`config.mk`:
```
export PLATFORM = asap7
export DESIGN_NAME = spi_slave_rx
export DESIGN_NICKNAME = d
export VERILOG_FILES = /design/src/rtl/spi_slave_rx.sv
export SDC_FILE = /design/constraint.sdc
export NUM_CORES = 1
export LEC_CHECK = 0
export BUFFER_PORTS_ARGS = -buffer_cell BUFx2_ASAP7_75t_R
export CORE_AREA = 1 1 6.6 6.8
export CORNER = BC
export CTS_CLUSTER_DIAMETER = 5
export CTS_CLUSTER_SIZE = 28
export DETAILED_ROUTE_END_ITERATION = 10
export DIE_AREA = 0 0 7.6 7.8
export PLACE_DENSITY = 0.67
export SLEW_MARGIN = 15
export SYNTH_ARGS = -nofsm -noshare
export SYNTH_HDL_FRONTEND = slang
export SYNTH_SLANG_ARGS = --single-unit
export TNS_END_PERCENT = 100
```
`constraint.sdc`:
```
# times in ps, capacitances in fF
create_clock -name clk -period 150 [get_ports clk]
set_input_delay 22.5 -clock clk [delete_from_list [all_inputs] [get_ports clk]]
set_output_delay 22.5 -clock clk [all_outputs]
set_load 3 [all_outputs]
```
`src/rtl/spi_slave_rx.sv`:
```
// spi_slave_rx: samples ss/mosi on the system clock, deserialises MSB-first words into a one-word valid/ready holding register.
module spi_slave_rx #(
  parameter int WIDTH = 4,
  parameter int CNT_W = 5
) (
  input  logic             clk,
  input  logic             rst,
  input  logic             ss,
  input  logic             mosi,
  input  logic             rx_ready,
  input  logic             ovr_clr,
  output logic [WIDTH-1:0] rx_data,
  output logic             rx_valid,
  output logic             short_err,
  output logic             overrun,
  output logic             busy
);
  typedef enum logic {WAIT, SHIFT} state_t;
  state_t state, state_n;
  logic ss_q;
  logic [WIDTH-1:0] shreg;
  logic [CNT_W-1:0] bit_cnt, bit_cnt_n;
  logic frame_end, full, good, load;
  always_comb begin
    frame_end = state == SHIFT && !ss_q && ss;
    full = bit_cnt >= CNT_W'(WIDTH);
    good = frame_end && full;
    load = good && (!rx_valid || rx_ready);
    state_n = state == WAIT ? (ss ? WAIT : SHIFT) : (frame_end ? WAIT : SHIFT);
    bit_cnt_n = frame_end ? '0 : ss ? bit_cnt : state == WAIT ? CNT_W'(1) : full ? bit_cnt : bit_cnt + 1'b1;
  end
  always_ff @(posedge clk) begin
    if (rst) begin
      state <= WAIT;
      ss_q <= 1'b1;
      shreg <= '0;
      bit_cnt <= '0;
      rx_data <= '0;
      rx_valid <= 1'b0;
      short_err <= 1'b0;
      overrun <= 1'b0;
    end else begin
      state <= state_n;
      ss_q <= ss;
      bit_cnt <= bit_cnt_n;
      if (!ss) shreg <= {shreg[WIDTH-2:0], mosi};
      if (load) rx_data <= shreg;
      rx_valid <= load || (rx_valid && !rx_ready);
      short_err <= frame_end && !full;
      overrun <= (good && rx_valid && !rx_ready) || (overrun && !ovr_clr);
    end
  end
  assign busy = state == SHIFT;
endmodule

```
==> impl_metrics.json, run 1 <==
{
  "outcome": "complete, no violations",
  "synth-seq-area-share_pct": 44.89,
  "fin_setup_tns_ps": 0,
  "reg2reg_to": "rx_data[2]",
  "cts.sinks": 18,
  "cts_buffers": 3,
  "portBuffers": 13,
  "drive_above_1_share_pct": 42.57,
  "min_to": "overrun",
  "diodes": 0,
  "whs_ps": 5.655,
  "hold_path.class": "primary input to flip-flop",
  "syn-num-nets": 90,
  "yosysWarnings": 1,
  "r2r_cells": 3,
  "r2r-start": "ss_q",
  "crit_arrival_ps": 120,
  "crit_buf_inv": 3,
  "clkPwrFrac_pct": 26.3,
  "drv_cap": 0,
  "critPathLaunch": "busy",
  "cts.reportedPaths.clkPinSlew_ps": 21,
  "worstHoldPathCells": 3,
  "finalHoldViolCount": 0,
  "path_cells": "BUFx3, INVx2, BUFx2",
  "p_comb_share_pct": 12.0,
  "switching_share_pct": 25.10,
  "tritoncts": "done",
  "skew_ps": 2.331,
  "synth_flop_cell": "DFFHQNx1",
  "final_cells": 143,
  "crit_fanout": 7,
  "final_cell_mix": "18 x DFFHQNx1, 16 x BUFx2, 15 x INVx1",
  "cts_hold_buffers": 0,
  "dpl.cell_count": 139,
  "clockBufferDepth": 2,
  "die-area_um2": 59.28,
  "die_h_um": 7.800,
  "hpwl_um": 148.5,
  "vias_per_cell": 5.266,
  "syn_area_um2": 11.69,
  "htreeDepth": 1,
  "grt_pass1_vias": 750,
  "cts-root-buf": "BUFx2",
  "finalCritPeriodShare_pct": 95.14,
  "critPathSlowestCell": "DFFHQNx1",
  "grt-ovfl-total": 0,
  "syn_to_final_growth_pct": 20.70,
  "wire_per_inst_um": 1.294,
  "drv_slew": 0,
  "gp_congestion": 0.4568,
  "drt_iter0_drc": 27,
  "yosys.cell_types.count": 24,
  "grt_setup_unrepaired": "false",
  "crit_required_ps": 128,
  "final_common_cell": "DFFHQNx1",
  "hold_start": "ovr_clr",
  "slew_headroom_pct": 86.31,
  "crit_family": "buffers and inverters",
  "fin_crit_ps": 142.7,
  "fin_nets": 109,
  "initial_utilization_pct": 37.08,
  "p_int_mw": 0.2302,
  "worstMarginPinSlew_ps": 43.82,
  "drc_errors": 0,
  "criticalPathCategory": "flip-flop to primary output",
  "max_freq_mhz": 7007,
  "ant_nets": 0,
  "num_rows": 21,
  "synthCells": 84,
  "grt_max_degree": 15,
  "ir_drop_mv": 9.686,
  "cp-end-kind": "primary output",
  "vias": 753,
  "grt_pass1_wl_um": 311,
  "powerDensity_nw_per_um2": 21780,
  "core_area_um2": 31.54,
  "io_pins": 14,
  "wirelength_um": 185,
  "critPathMaxStageDelay_ps": 42,
  "rrSetupSlack_ps": 15,
  "synthArstFlopShare_pct": 0,
  "cp-start-kind": "flip-flop",
  "cellLeakagePower_nw": 7.965,
  "seqPwrFrac_pct": 61.7,
  "firstDrtPassIters": 3,
  "avgSynthCellArea_um2": 0.1392,
  "p_sw_mw": 0.07715,
  "die_x_um": 7.600,
  "finalSetupViolations": 0,
  "worstSkewPairLatency_ps": 32,
  "ys_ff_latch": 18,
  "grt_usage_pct": 4.173
}
==> cells in the mapped netlist, drive strengths merged, types with 2 or more instances <==
cell | number | area [µm²]
AND3 | 3 | 0.2770
AND4 | 2 | 0.2187
AO21 | 3 | 0.2624
AOI221 | 4 | 0.8165
BUF | 3 | 0.3208
DFFHQN | 18 | 5.249
INV | 17 | 0.7727
NAND2 | 5 | 0.4374
NOR2 | 5 | 0.4957
NOR3 | 2 | 0.3208
OA21 | 5 | 0.5103
OA211 | 7 | 0.8165
OR2 | 4 | 0.3499
==> what timing repair did <==
action,CTS,global route
setup endpoints to repair,1,0
endpoints found under the hold margin,0,0
gates resized for setup,0,0
setup buffers,1,0
==> registers in the layout, summed over array words and instances, names as in the netlist <==
signal	flops
rx_data	4
shreg	4
ss_q	1
overrun	1
short_err	1
rx_valid	1
bit_cnt	5
busy	1
==> worst register-to-register path, delay by kind of cell (launching register included) <==
family	cells	stage delay (ps)
compound gates	1	14
flops	1	50
simple gates	2	58
==> worst max-delay path by stage <==
stage                      end  slack [ps]  cells after the start
floorplan           bit_cnt[1]          21                      4
global placement    bit_cnt[1]          16                      4
detailed placement  bit_cnt[1]          15                      4
CTS                   rx_valid           7                      3
global route              busy           2                      3
finish                    busy           7                      3
==> power groups by stage <==
stage / clock network (mW) / logic, mW / registers (mW)
global placement: 0 / 0.0352 / 0.197
finish: 0.0809 / 0.0369 / 0.190
CTS: 0.0818 / 0.0371 / 0.190
detailed placement: 0 / 0.0354 / 0.197
floorplan: 0 / 0.0298 / 0.196
global route: 0.0862 / 0.0386 / 0.190
==> routing by layer <==
metal	up-vias	GRT usage, %	part of all wire (%)	wire length, µm
M2	385	7.817	37	69
M6	0	0	0	0
M5	0	2.986	5.9	11
M4	12	1.172	5.4	10
M3	34	8.582	50	93
M1	322	-	-	-
M7	-	0	0	0
==> cell families after synthesis <==
logic type | after synthesis | synth area share (%)
flops | 18 | 44.89
simple gates | 24 | 20.95
buf+inv | 20 | 9.352
compound gates | 22 | 24.81
==> metrics by stage <==
| step | total power, mW | util (%) | worst slack, ps | instance area (µm²) |
|---|---|---|---|---|
| after floorplan | 0.2259 | - | 21.08 | 11.69 |
| after global placement | 0.2323 | 43.78 | 16.08 | 13.81 |
| after detailed placement | 0.2326 | 43.78 | 14.77 | 13.81 |
| after CTS | 0.3085 | 44.75 | 6.618 | 14.11 |
| after global routing | 0.3145 | 44.75 | 2.212 | 14.11 |
| final | 0.3073 | 44.75 | 7.288 | 14.11 |
==> area by class of cell <==
class | count | area, µm²
flip-flops and latches | 18 | 5.249
fillers | 154 | 17.42
well taps | 42 | 1.225
multi-input cells | 46 | 5.351
repair buffers | 17 | 1.298
clock buffers | 3 | 0.2187
inverters | 17 | 0.7727
(Power assumes the default switching activity.)
==> inputs of run 2 (changes only) <==
--- a/config.mk
+++ b/config.mk
@@ -12,7 +12,7 @@
 export CTS_CLUSTER_SIZE = 28
 export DETAILED_ROUTE_END_ITERATION = 10
 export DIE_AREA = 0 0 7.6 7.8
-export PLACE_DENSITY = 0.67
+export PLACE_DENSITY = 0.55
 export SLEW_MARGIN = 15
 export SYNTH_ARGS = -nofsm -noshare
 export SYNTH_HDL_FRONTEND = slang
==> run 2 against run 1 <==
Via count is 1.5% lower. Final cell count is 0.70% higher. Clock-buffer cell count stayed put. Critical path type unchanged. Sequential power hardly changed. First-iteration DRC count is 70% lower. Design area is 0.62% higher.
==> impl_metrics.json, run 2 (same netlist as run 1, synthesis figures left out) <==
{
  "die-area_um2": 59.28,
  "clkPwrFrac_pct": 26.3,
  "p_total_mw": 0.3093,
  "fin_nets": 110,
  "p_comb_share_pct": 12.4,
  "r2r_cells": 3,
  "die_x_um": 7.600,
  "gp_congestion": 0.4576,
  "htreeDepth": 1,
  "final_common_cell": "DFFHQNx1",
  "fin_crit_ps": 144.5,
  "clockBufferDepth": 2,
  "initial_utilization_pct": 37.08,
  "slew_headroom_pct": 88.21,
  "grt_max_degree": 11,
  "crit_arrival_ps": 122,
  "p_sw_mw": 0.07767,
  "path_cells": "BUFx3, INVx2, BUFx2",
  "drc_errors": 0,
  "cp-endpoint": "busy",
  "wire_per_inst_um": 1.236,
  "worstSkewPairLatency_ps": 32,
  "io_pins": 14,
  "crit_family": "buffers and inverters",
  "final_core_util_pct": 45.03,
  "worst_slack_ps": 5.487,
  "finalCritPeriodShare_pct": 96.34,
  "hold_path.class": "primary input to flip-flop",
  "firstDrtPassIters": 2,
  "num_rows": 21,
  "vias": 742,
  "critPathLaunch": "busy",
  "drv_slew": 0,
  "largest-register": "bit_cnt",
  "crit_fanout": 6,
  "grt-ovfl-total": 0,
  "cp-start-kind": "flip-flop",
  "seqPwrFrac_pct": 61.3,
  "fin_setup_tns_ps": 0,
  "finalHoldViolCount": 0,
  "vias_per_cell": 5.153,
  "cts.sinks": 18,
  "p_int_mw": 0.2316,
  "crit_buf_inv": 3,
  "diodes": 0,
  "critical_path_depth": 3,
  "syn_to_final_growth_pct": 21.45,
  "largest_registers": "bit_cnt x5, rx_data x4, shreg x4",
  "max_freq_mhz": 6920,
  "crit_required_ps": 128,
  "drive_above_1_share_pct": 43.14,
  "die_h_um": 7.800,
  "grt_pass1_wl_um": 300,
  "wirelength_um": 178,
  "criticalPathCategory": "flip-flop to primary output",
  "grt_pass1_vias": 683,
  "outcome": "complete, no violations",
  "r2r-start": "bit_cnt[4]",
  "cts_buffers": 3,
  "critPathSlowestCell": "DFFHQNx1",
  "skew_ps": 2.164,
  "cts-root-buf": "BUFx2",
  "grt_usage_pct": 4.027,
  "powerDensity_nw_per_um2": 21780,
  "final_cell_mix": "18 x DFFHQNx1, 16 x BUFx2, 15 x INVx1",
  "hpwl_um": 142.4,
  "grt_setup_unrepaired": "false",
  "critPathMaxStageDelay_ps": 43,
  "largest_reg_flops": 5,
  "cp-end-kind": "primary output",
  "reg2reg_to": "rx_data[0]",
  "switching_share_pct": 25.11,
  "drt_iter0_drc": 8,
  "nFillCells": 174,
  "finalSetupViolations": 0,
  "cellLeakagePower_nw": 7.958,
  "tritoncts": "done",
  "core_area_um2": 31.54,
  "cts_hold_buffers": 0,
  "ir_drop_mv": 8.451,
  "dpl_worst_slack_ps": 18.39,
  "whs_ps": 5.197,
  "rrSetupSlack_ps": 14,
  "portBuffers": 13,
  "worstMarginPinSlew_ps": 37.72,
  "ant_nets": 0,
  "cts.reportedPaths.clkPinSlew_ps": 22,
  "drv_cap": 0
}
-- run 2: cell count changes in the layout (fill, tap and decap cells not counted) --
cell,previous run,this run
BUFx3,4,5
-- run 2: timing repair --
| action | 4_1_cts | 5_1_grt |
|---|---|---|
| setup buffers | 0 | 1 |
| endpoints found under the setup margin | 0 | 1 |
| endpoints found under the hold margin | 0 | 0 |
| resized for setup | 0 | 0 |
-- run 2: area by class of cell --
cell class,instances,area [µm²],share of cell area (%)
repair buffers,18,1.385,9.754
inverters,17,0.7727,5.441
multi-input cells,46,5.351,37.68
clock buffers,3,0.2187,1.540
well taps,42,1.225,8.624
flip-flops and latches,18,5.249,36.96
-- run 2: how the worst min path moves through the flow --
stage,from,endpoint,cells after the start
final,ovr_clr,overrun,3
after global routing,ovr_clr,overrun,3
after CTS,ovr_clr,overrun,3
after detailed placement,rx_data[1],rx_data[1],1
after global placement,rx_data[2],rx_data[2],1
after floorplan,ovr_clr,overrun,2
-- run 2: routing by layer --
| layer | GRT usage, % | vias up | wire [µm] |
|---|---|---|---|
| M3 | 6.627 | 25 | 76 |
| M6 | 0 | 0 | 0 |
| M7 | 0 | - | 0 |
| M1 | - | 324 | - |
| M2 | 9.398 | 385 | 82 |
| M4 | 1.792 | 8 | 11 |
| M5 | 2.258 | 0 | 7 |
-- run 2: through the flow --
| step | cells | cell area (µm²) |
|---|---|---|
| floorplan | 84 | 11.69 |
| global placement | 140 | 13.89 |
| detailed placement | 140 | 13.89 |
| CTS | 143 | 14.11 |
| global route | 144 | 14.20 |
| finish | 144 | 14.20 |
-- run 2: worst register-to-register path, stage by stage (launching register included) --
cell and delay, ps:
DFFHQNx1 46, AND3x2 24, OR4x2 38, AOI221x1 15
-- run 2: power groups by stage --
stage | clock network [mW] | registers (mW) | logic [mW]
2_1_floorplan | 0 | 0.196 | 0.0298
3_3_place_gp | 0 | 0.197 | 0.0374
3_5_place_dp | 0 | 0.197 | 0.0374
4_1_cts | 0.0840 | 0.190 | 0.0375
5_1_grt | 0.0868 | 0.190 | 0.0404
6_report | 0.0815 | 0.190 | 0.0383
==> inputs of run 3 (changes only) <==
--- a/config.mk
+++ b/config.mk
@@ -13,6 +13,7 @@
 export DETAILED_ROUTE_END_ITERATION = 10
 export DIE_AREA = 0 0 7.6 7.8
 export PLACE_DENSITY = 0.55
+export SETUP_SLACK_MARGIN = 20.0
 export SLEW_MARGIN = 15
 export SYNTH_ARGS = -nofsm -noshare
 export SYNTH_HDL_FRONTEND = slang
==> run 3 against run 2 <==
Routed wire length grew 7.9%. Die area unchanged. Worst setup slack gained 11 ps. First-iteration DRC count unchanged. Via count grew 6.5%. Fmax increased by 8.3%. Register-to-register slack improved by 4 ps. Critical path type unchanged. Critical endpoint unchanged. Sequential power about the same. Worst hold slack about the same. Clock-buffer cell count unchanged.
==> impl_metrics.json, run 3 (same netlist as run 1, synthesis figures left out) <==
{
  "cts.reportedPaths.clkPinSlew_ps": 22,
  "drv_cap": 0,
  "fin_setup_tns_ps": 0,
  "worstSkewPairLatency_ps": 33,
  "grt_max_degree": 11,
  "drt_iter0_drc": 8,
  "hold_start": "ovr_clr",
  "skew_ps": 2.365,
  "worstMarginPinSlew_ps": 38.37,
  "grt_setup_unrepaired": "true",
  "core_area_um2": 31.54,
  "critPathMaxStageDelay_ps": 42,
  "critPathLaunch": "busy",
  "p_int_mw": 0.2366,
  "ir_drop_mv": 8.791,
  "finalHoldViolCount": 0,
  "fin_nets": 117,
  "tritoncts": "done",
  "nFillCells": 170,
  "wirelength_um": 192,
  "cp-end-kind": "primary output",
  "largest_registers": "bit_cnt x5, rx_data x4, shreg x4",
  "portBuffers": 13,
  "largest_reg_flops": 5,
  "p_comb_share_pct": 14.5,
  "ant_nets": 0,
  "cellLeakagePower_nw": 9.154,
  "seqPwrFrac_pct": 59.6,
  "firstDrtPassIters": 2,
  "hold_path.class": "primary input to flip-flop",
  "die_h_um": 7.800,
  "r2r_cells": 3,
  "criticalPathCategory": "flip-flop to primary output",
  "die_x_um": 7.600,
  "drv_slew": 0,
  "powerDensity_nw_per_um2": 20870,
  "final_cell_mix": "17 x DFFHQNx1, 14 x INVx1, 14 x BUFx2",
  "crit_required_ps": 128,
  "hpwl_um": 142.4,
  "r2r-start": "bit_cnt[4]",
  "p_sw_mw": 0.08054,
  "grt_usage_pct": 4.248,
  "outcome": "complete, no violations",
  "syn_to_final_growth_pct": 29.93,
  "die-area_um2": 59.28,
  "cp-endpoint": "busy",
  "diodes": 0,
  "vias": 790,
  "path_cells": "BUFx3, INVx3, BUFx6f",
  "rrSetupSlack_ps": 18,
  "grt_pass1_vias": 748,
  "final_common_cell": "DFFHQNx1",
  "fin_crit_ps": 133.4,
  "cp-start-kind": "flip-flop",
  "drive_above_1_share_pct": 49.54,
  "critPathSlowestCell": "DFFHQNx1",
  "htreeDepth": 1,
  "num_rows": 21,
  "grt-ovfl-total": 0,
  "initial_utilization_pct": 37.08,
  "finalSetupViolations": 0,
  "finalCritPeriodShare_pct": 88.93,
  "switching_share_pct": 25.40,
  "cts-root-buf": "BUFx2",
  "cts_hold_buffers": 0,
  "p_total_mw": 0.3171,
  "wire_per_inst_um": 1.272,
  "grt_pass1_wl_um": 319,
  "clockBufferDepth": 2,
  "reg2reg_to": "rx_data[0]",
  "slew_headroom_pct": 88.01,
  "crit_fanout": 3,
  "crit_arrival_ps": 111,
  "gp_congestion": 0.4576,
  "io_pins": 14,
  "max_freq_mhz": 7497,
  "cts.sinks": 18,
  "cts_buffers": 3,
  "drc_errors": 0,
  "largest-register": "bit_cnt",
  "vias_per_cell": 5.232,
  "clkPwrFrac_pct": 25.9
}
## run 3: how the worst min path moves through the flow
stage               cells after the start    endpoint
finish                                  3     overrun
global route                            3     overrun
CTS                                     3     overrun
detailed placement                      1  rx_data[1]
floorplan                               2     overrun
global placement                        1  rx_data[2]
## run 3: power groups by stage
stage | Sequential, mW | Clock (mW) | Combinational, mW
finish | 0.189 | 0.0822 | 0.0460
CTS | 0.189 | 0.0840 | 0.0455
global placement | 0.197 | 0 | 0.0374
global route | 0.189 | 0.0866 | 0.0482
detailed placement | 0.197 | 0 | 0.0374
floorplan | 0.196 | 0 | 0.0298
## run 3: repair_timing
item                                    4_1_cts  5_1_grt
setup buffers                                 7        1
hold endpoints to repair                      0        0
pin swaps                                     1        2
endpoints found under the setup margin        6        7
resized for setup                             7        2
## run 3: final cells by class
| class | instances | area (µm²) | share of cell area (%) |
|---|---|---|---|
| multi-input cells | 46 | 5.482 | 36.08 |
| flip-flops and latches | 18 | 5.263 | 34.64 |
| repair buffers | 25 | 2.202 | 14.49 |
| well taps | 42 | 1.225 | 8.061 |
| inverters | 17 | 0.8019 | 5.278 |
| clock buffers | 3 | 0.2187 | 1.440 |
## run 3: per-stage QoR
| stage | util [%] | hold WS [ps] | instance area, µm² | setup slack [ps] | instances |
|---|---|---|---|---|---|
| 3_3_place_gp | 44.06 | 42.18 | 13.89 | 20.13 | 140 |
| 5_1_grt | 48.17 | 4.279 | 15.19 | 13.70 | 151 |
| 6_report | 48.17 | 5.194 | 15.19 | 16.61 | 151 |
| 2_1_floorplan | - | 31.05 | 11.69 | 21.08 | 84 |
| 4_1_cts | 47.43 | 4.503 | 14.96 | 15.57 | 150 |
| 3_5_place_dp | 44.06 | 42.56 | 13.89 | 18.39 | 140 |
## run 3: layer usage
layer / global-route usage, % / vias to the layer above / wire (µm)
M1: - / 337 / -
M2: 9.837 / 415 / 84
M3: 7.333 / 30 / 86
M4: 1.654 / 8 / 14
M5: 2.258 / 0 / 7
M6: 0 / 0 / 0
M7: 0 / - / 0
## run 3: worst max-delay path: cells and delay by family, from the launching register on
family,cells,cell delay [ps]
buf+inv,3,36
flops,1,42
